**src/rtl/regfile_multiport_sb.sv**
```systemverilog
// regfile_multiport_sb: parametrised multi-read register file with write bypass and pending-write scoreboard
module regfile_multiport_sb #(
  parameter int DATA_W   = 32,
  parameter int ADDR_W   = 5,
  parameter int NUM_RD   = 2,
  parameter int ZERO_REG = 1,
  parameter int BYPASS   = 1
) (
  input  logic                     clk,
  input  logic                     reset,
  input  logic [NUM_RD*ADDR_W-1:0] rd_addr,
  output logic [NUM_RD*DATA_W-1:0] rd_data,
  output logic [NUM_RD-1:0]        rd_busy,
  input  logic                     wr_en,
  input  logic [ADDR_W-1:0]        wr_addr,
  input  logic [DATA_W-1:0]        wr_data,
  input  logic                     rsv_en,
  input  logic [ADDR_W-1:0]        rsv_addr,
  input  logic                     flush,
  output logic [ADDR_W:0]          busy_cnt
);
  localparam int DEPTH = 2**ADDR_W;
  logic [DATA_W-1:0] regs [DEPTH];
  logic [DEPTH-1:0]  busy, busy_nxt;
  logic [ADDR_W:0]   cnt_nxt;
  logic              wr_ok, rsv_ok;
  assign wr_ok  = reset && wr_en && !(ZERO_REG != 0 && wr_addr == '0);
  assign rsv_ok = reset && rsv_en && !(ZERO_REG != 0 && rsv_addr == '0);
  always_comb begin
    busy_nxt = busy;
    cnt_nxt  = '0;
    for (int i = 0; i < DEPTH; i++) begin
      busy_nxt[i] = (rsv_ok && rsv_addr == ADDR_W'(i)) ? 1'b1 :
                    flush                               ? 1'b0 :
                    (wr_ok && wr_addr == ADDR_W'(i))    ? 1'b0 : busy[i];
      cnt_nxt = cnt_nxt + (ADDR_W+1)'(busy_nxt[i]);
    end
  end
  always_ff @(posedge clk or negedge reset) begin
    if (!reset) begin
      for (int i = 0; i < DEPTH; i++) regs[i] <= '0;
      busy     <= '0;
      busy_cnt <= '0;
    end else begin
      if (wr_ok) regs[wr_addr] <= wr_data;
      busy     <= busy_nxt;
      busy_cnt <= cnt_nxt;
    end
  end
  for (genvar k = 0; k < NUM_RD; k++) begin : g_rd
    logic [ADDR_W-1:0] a;
    logic              z, fwd;
    assign a   = rd_addr[k*ADDR_W +: ADDR_W];
    assign z   = ZERO_REG != 0 && a == '0;
    assign fwd = BYPASS != 0 && wr_ok && wr_addr == a;
    assign rd_data[k*DATA_W +: DATA_W] = z ? '0 : fwd ? wr_data : regs[a];
    assign rd_busy[k] = !z && !fwd && busy[a];
  end
endmodule

```
**config.mk**
```make
export PLATFORM = ihp-sg13g2
export DESIGN_NAME = regfile_multiport_sb
export DESIGN_NICKNAME = d
export VERILOG_FILES = /design/src/rtl/regfile_multiport_sb.sv
export SDC_FILE = /design/constraint.sdc
export NUM_CORES = 2
export LEC_CHECK = 0
export ABC_AREA = 1
export BUFFER_PORTS_ARGS = -buffer_cell sg13g2_buf_2
export CAP_MARGIN = 20
export CORE_MARGIN = 20
export CORE_UTILIZATION = 40
export DETAILED_ROUTE_END_ITERATION = 12
export PLACE_DENSITY = 0.56
export SYNTH_ARGS = -nofsm -noshare
export SYNTH_HDL_FRONTEND = slang
export SYNTH_SLANG_ARGS = --single-unit
```
**constraint.sdc**
```tcl
create_clock -name clk -period 5.5 [get_ports clk]
set_input_delay 0.275 -clock clk [delete_from_list [all_inputs] [get_ports clk]]
set_output_delay 0.275 -clock clk [all_outputs]
set_load 0.1 [all_outputs]
```
==> impl_metrics.ini <==
[sta]
finalHoldViolations = 0
post-route-min-period_ns = 3.75
fin_ws_ns = 1.75
holdWs_ns = 0.123
rsz0062_at_grt = false
setup_viol_count_final = 0
fin_crit_sh_pct = 68.1
clock_skew_ns = 0.00694
drv_fanout = 3
max_freq_ghz = 0.267
setup_tns_ns = 0
slew_viol_final = 0
relSlewSlack_pct = 64.4
max_slew.worst_pin.slew_ns = 0.892

[setup_path]
crit_start = reset
r2r_slack_ns = 2.81
critical_path_class = primary input to flip-flop
crit_fanout = 8
cp.required_ns = 5.80
crit_arrival_ns = 4.05
worst_setup_path_end_kind = flip-flop
r2r_start = busy[13]
startpoint_type = primary input

[clock_tree]
cts_buffers = 178
cts.sinks = 1030
clkTransAtPathRegs_ns = 0.02
clockBufferDepth = 4
clock_latency_ns = 0.44
ctsHtreeMaxLevel = 5
cts_tree = done
cts-root-buf = buf_16

[pwr]
p_clk_share_pct = 33.9
comb_power_share_pct = 10.5
power_switching_mw = 4.57
peakVddDrop_v = 0.00666
powerDensity_nw_per_um2 = 185
p_seq_share_pct = 55.5
p_leak_nw = 9450
intPower_mw = 16.8
sw_frac_of_total_pct = 21.4

[floorplanning]
die_w_um = 549
dieArea_um2 = 302000
tap_cells = 0
start_util_pct = 40.2
fp-row-count = 134
core_um2 = 258000
ios = 129
die_y_um = 549

[routing]
dr_total_vias = 60430
routed_wl_um = 351000
drt_first_pass_iters = 5
drc_errors = 0
via_per_inst = 7.54
wire_per_inst_um = 43.9
dr.first_iter.drc_count = 5690
drtAntennaViolNets = 0

[worst_hold_path]
hold_start = wr_data[20]
hp-class = primary input to flip-flop

[yosys]
syn-num-nets = 7363
synth.ff_latch_count = 1030
ys_seq_area_share_pct = 48.6
syn_avg_cell_area_um2 = 14.2
yosys_warnings = 1
synth_cells = 7306
ys_types = 36
syn_area_um2 = 104000

[status]
status = finished with violations
violations = fanout limit

[placement]
place_congestion = 0.540
dp_hpwl_um = 270000
portBuffers = 128
dp_slack_ns = 1.58

[global_routing]
grt_pass1_wl_um = 490000
grt_max_degree = 17
antenna_found_initial = 1
grt_pass1_vias = 56873
grt_usage_pct = 14.5
grt_overflow = 0

[job]
maxCapViolations = 0

[layout]
area_delta_synth_final_pct = 11.5
drive_gt1_share_pct = 4.62
final_net_count = 8064
==> worst paths after layout <==
check                              endpoint  cells past startpoint
worst max-delay path            busy_cnt[3]                     20
worst min-delay path              regs[692]                      3
worst max register to register  busy_cnt[3]                     22
worst min register to register    regs[745]                      2
max in group asynchronous         regs[301]                     12
min in group asynchronous          busy[16]                      2
==> Yosys cell counts <==
master,number,area (um2)
a21o_1,61,775
a21oi_1,513,4650
a21oi_2,7,102
a221oi_1,150,2180
a22oi_1,418,4530
and2_1,19,172
and3_1,1,12.7
and4_1,1,14.5
buf_1,712,5170
buf_2,6,54.4
buf_4,4,58.1
buf_8,10,236
dfrbpq_1,1030,50500
inv_1,564,3070
inv_2,7,50.8
mux2_1,10,181
nand2_1,1297,9410
nand2_2,32,348
nand2b_1,112,1020
nand3_1,317,2880
nand3b_1,10,127
nand4_1,44,479
nor2_1,274,1990
nor2_2,6,65.3
nor2b_1,28,254
nor2b_2,1,12.7
nor3_1,49,445
nor3_2,1,16.3
nor4_1,29,316
nor4_2,3,65.3
o21ai_1,1544,14000
or2_1,2,18.1
or3_1,2,25.4
or4_1,4,58.1
xnor2_1,25,363
xor2_1,13,189
==> cell usage in the layout, fill, tap and decap left out, drive strengths merged <==
| master | netlist | final |
|---|---|---|
| xor2 | 13 | 13 |
| dlygate4sd3 | 0 | 1 |
| dfrbpq | 1030 | 1030 |
| nand2b | 112 | 112 |
| a21oi | 520 | 520 |
| antennanp | 0 | 5 |
| or2 | 2 | 2 |
| nor2 | 280 | 280 |
| and4 | 1 | 1 |
| buf | 732 | 1431 |
| nor4 | 32 | 32 |
| a22oi | 418 | 418 |
| and2 | 19 | 19 |
| and3 | 1 | 1 |
| a221oi | 150 | 150 |
| nand2 | 1329 | 1329 |
| mux2 | 10 | 10 |
| nand4 | 44 | 44 |
| or3 | 2 | 2 |
| nand3 | 317 | 317 |
| o21ai | 1544 | 1544 |
| nor2b | 29 | 29 |
| or4 | 4 | 4 |
| nor3 | 50 | 50 |
| nand3b | 10 | 10 |
| a21o | 61 | 61 |
| xnor2 | 25 | 25 |
| inv | 571 | 573 |
==> flip-flops by register name, indices dropped and copies added, names as in the netlist <==
signal	count
busy_cnt	6
busy	32
regs	992
==> critical path: stages <==
cell           delay (ns)
dlygate4sd3_1        0.34
buf_2                0.15
nand2_2              0.17
nor2b_2              0.09
buf_1                0.17
nand3_1              0.74
a22oi_1              0.43
xor2_1               0.22
xnor2_1              0.17
xnor2_1              0.15
xor2_1               0.18
nand3_1              0.18
nand2_2              0.07
nand2_1              0.05
nand3_1              0.06
nand3_1              0.16
o21ai_1              0.19
nand2_2              0.09
nand2_2              0.05
xor2_1               0.11
==> cells by family after synthesis <==
group / Yosys count / synth area share [%]
AOI/OAI and AO/OA: 2693 / 25.3
and+or+nand+nor: 2232 / 17.1
buffers and inverters: 1303 / 8.32
DFF: 1030 / 48.6
xor gates and xnor gates: 38 / 0.531
muxes: 10 / 0.175
==> per-layer routing <==
metal | GRT usage (%) | part of all wire (%) | routed length, um
Metal3 | 25.2 | 48 | 168000
Metal4 | 1.06 | 8.6 | 30300
Metal2 | 31.9 | 43 | 150000
Metal5 | 0.367 | 0.97 | 3400
==> power groups by stage <==
| stage | Sequential, mW | Clock (mW) | Combinational (mW) |
|---|---|---|---|
| floorplan | 11.8 | 0 | 1.43 |
| CTS | 11.9 | 7.22 | 2.21 |
| detailed placement | 11.9 | 0 | 2.20 |
| global route | 11.9 | 7.50 | 2.46 |
| global placement | 11.9 | 0 | 2.16 |
| finish | 11.9 | 7.26 | 2.26 |
==> what timing repair did <==
action / in CTS / in global routing
gates resized for setup: 0 / 0
hold buffers: 1 / 0
setup endpoints to repair: 0 / 0
endpoints found under the hold margin: 1 / 0
setup buffers: 0 / 0
==> per-stage QoR <==
step                      power, mW  std cells  utilization (%)  area, um2
after global placement         14.1       7826             41.7     108000
after detailed placement       14.1       7826             41.7     108000
after CTS                      21.3       8008             44.9     116000
after global routing           21.9       8010             44.9     116000
after floorplan                13.2       7306                -     104000
final                          21.4       8013             44.9     116000
==> cell type report <==
class | count | area (um2)
multi-input combinational | 4973 | 44700
clock inverter | 2 | 10.9
fill | 15680 | 142000
clock buffer | 179 | 8120
inverter | 571 | 3120
sequential | 1030 | 50500
timing repair buffer | 1253 | 9350
antenna | 5 | 27.2
(Power assumes the default switching activity.)
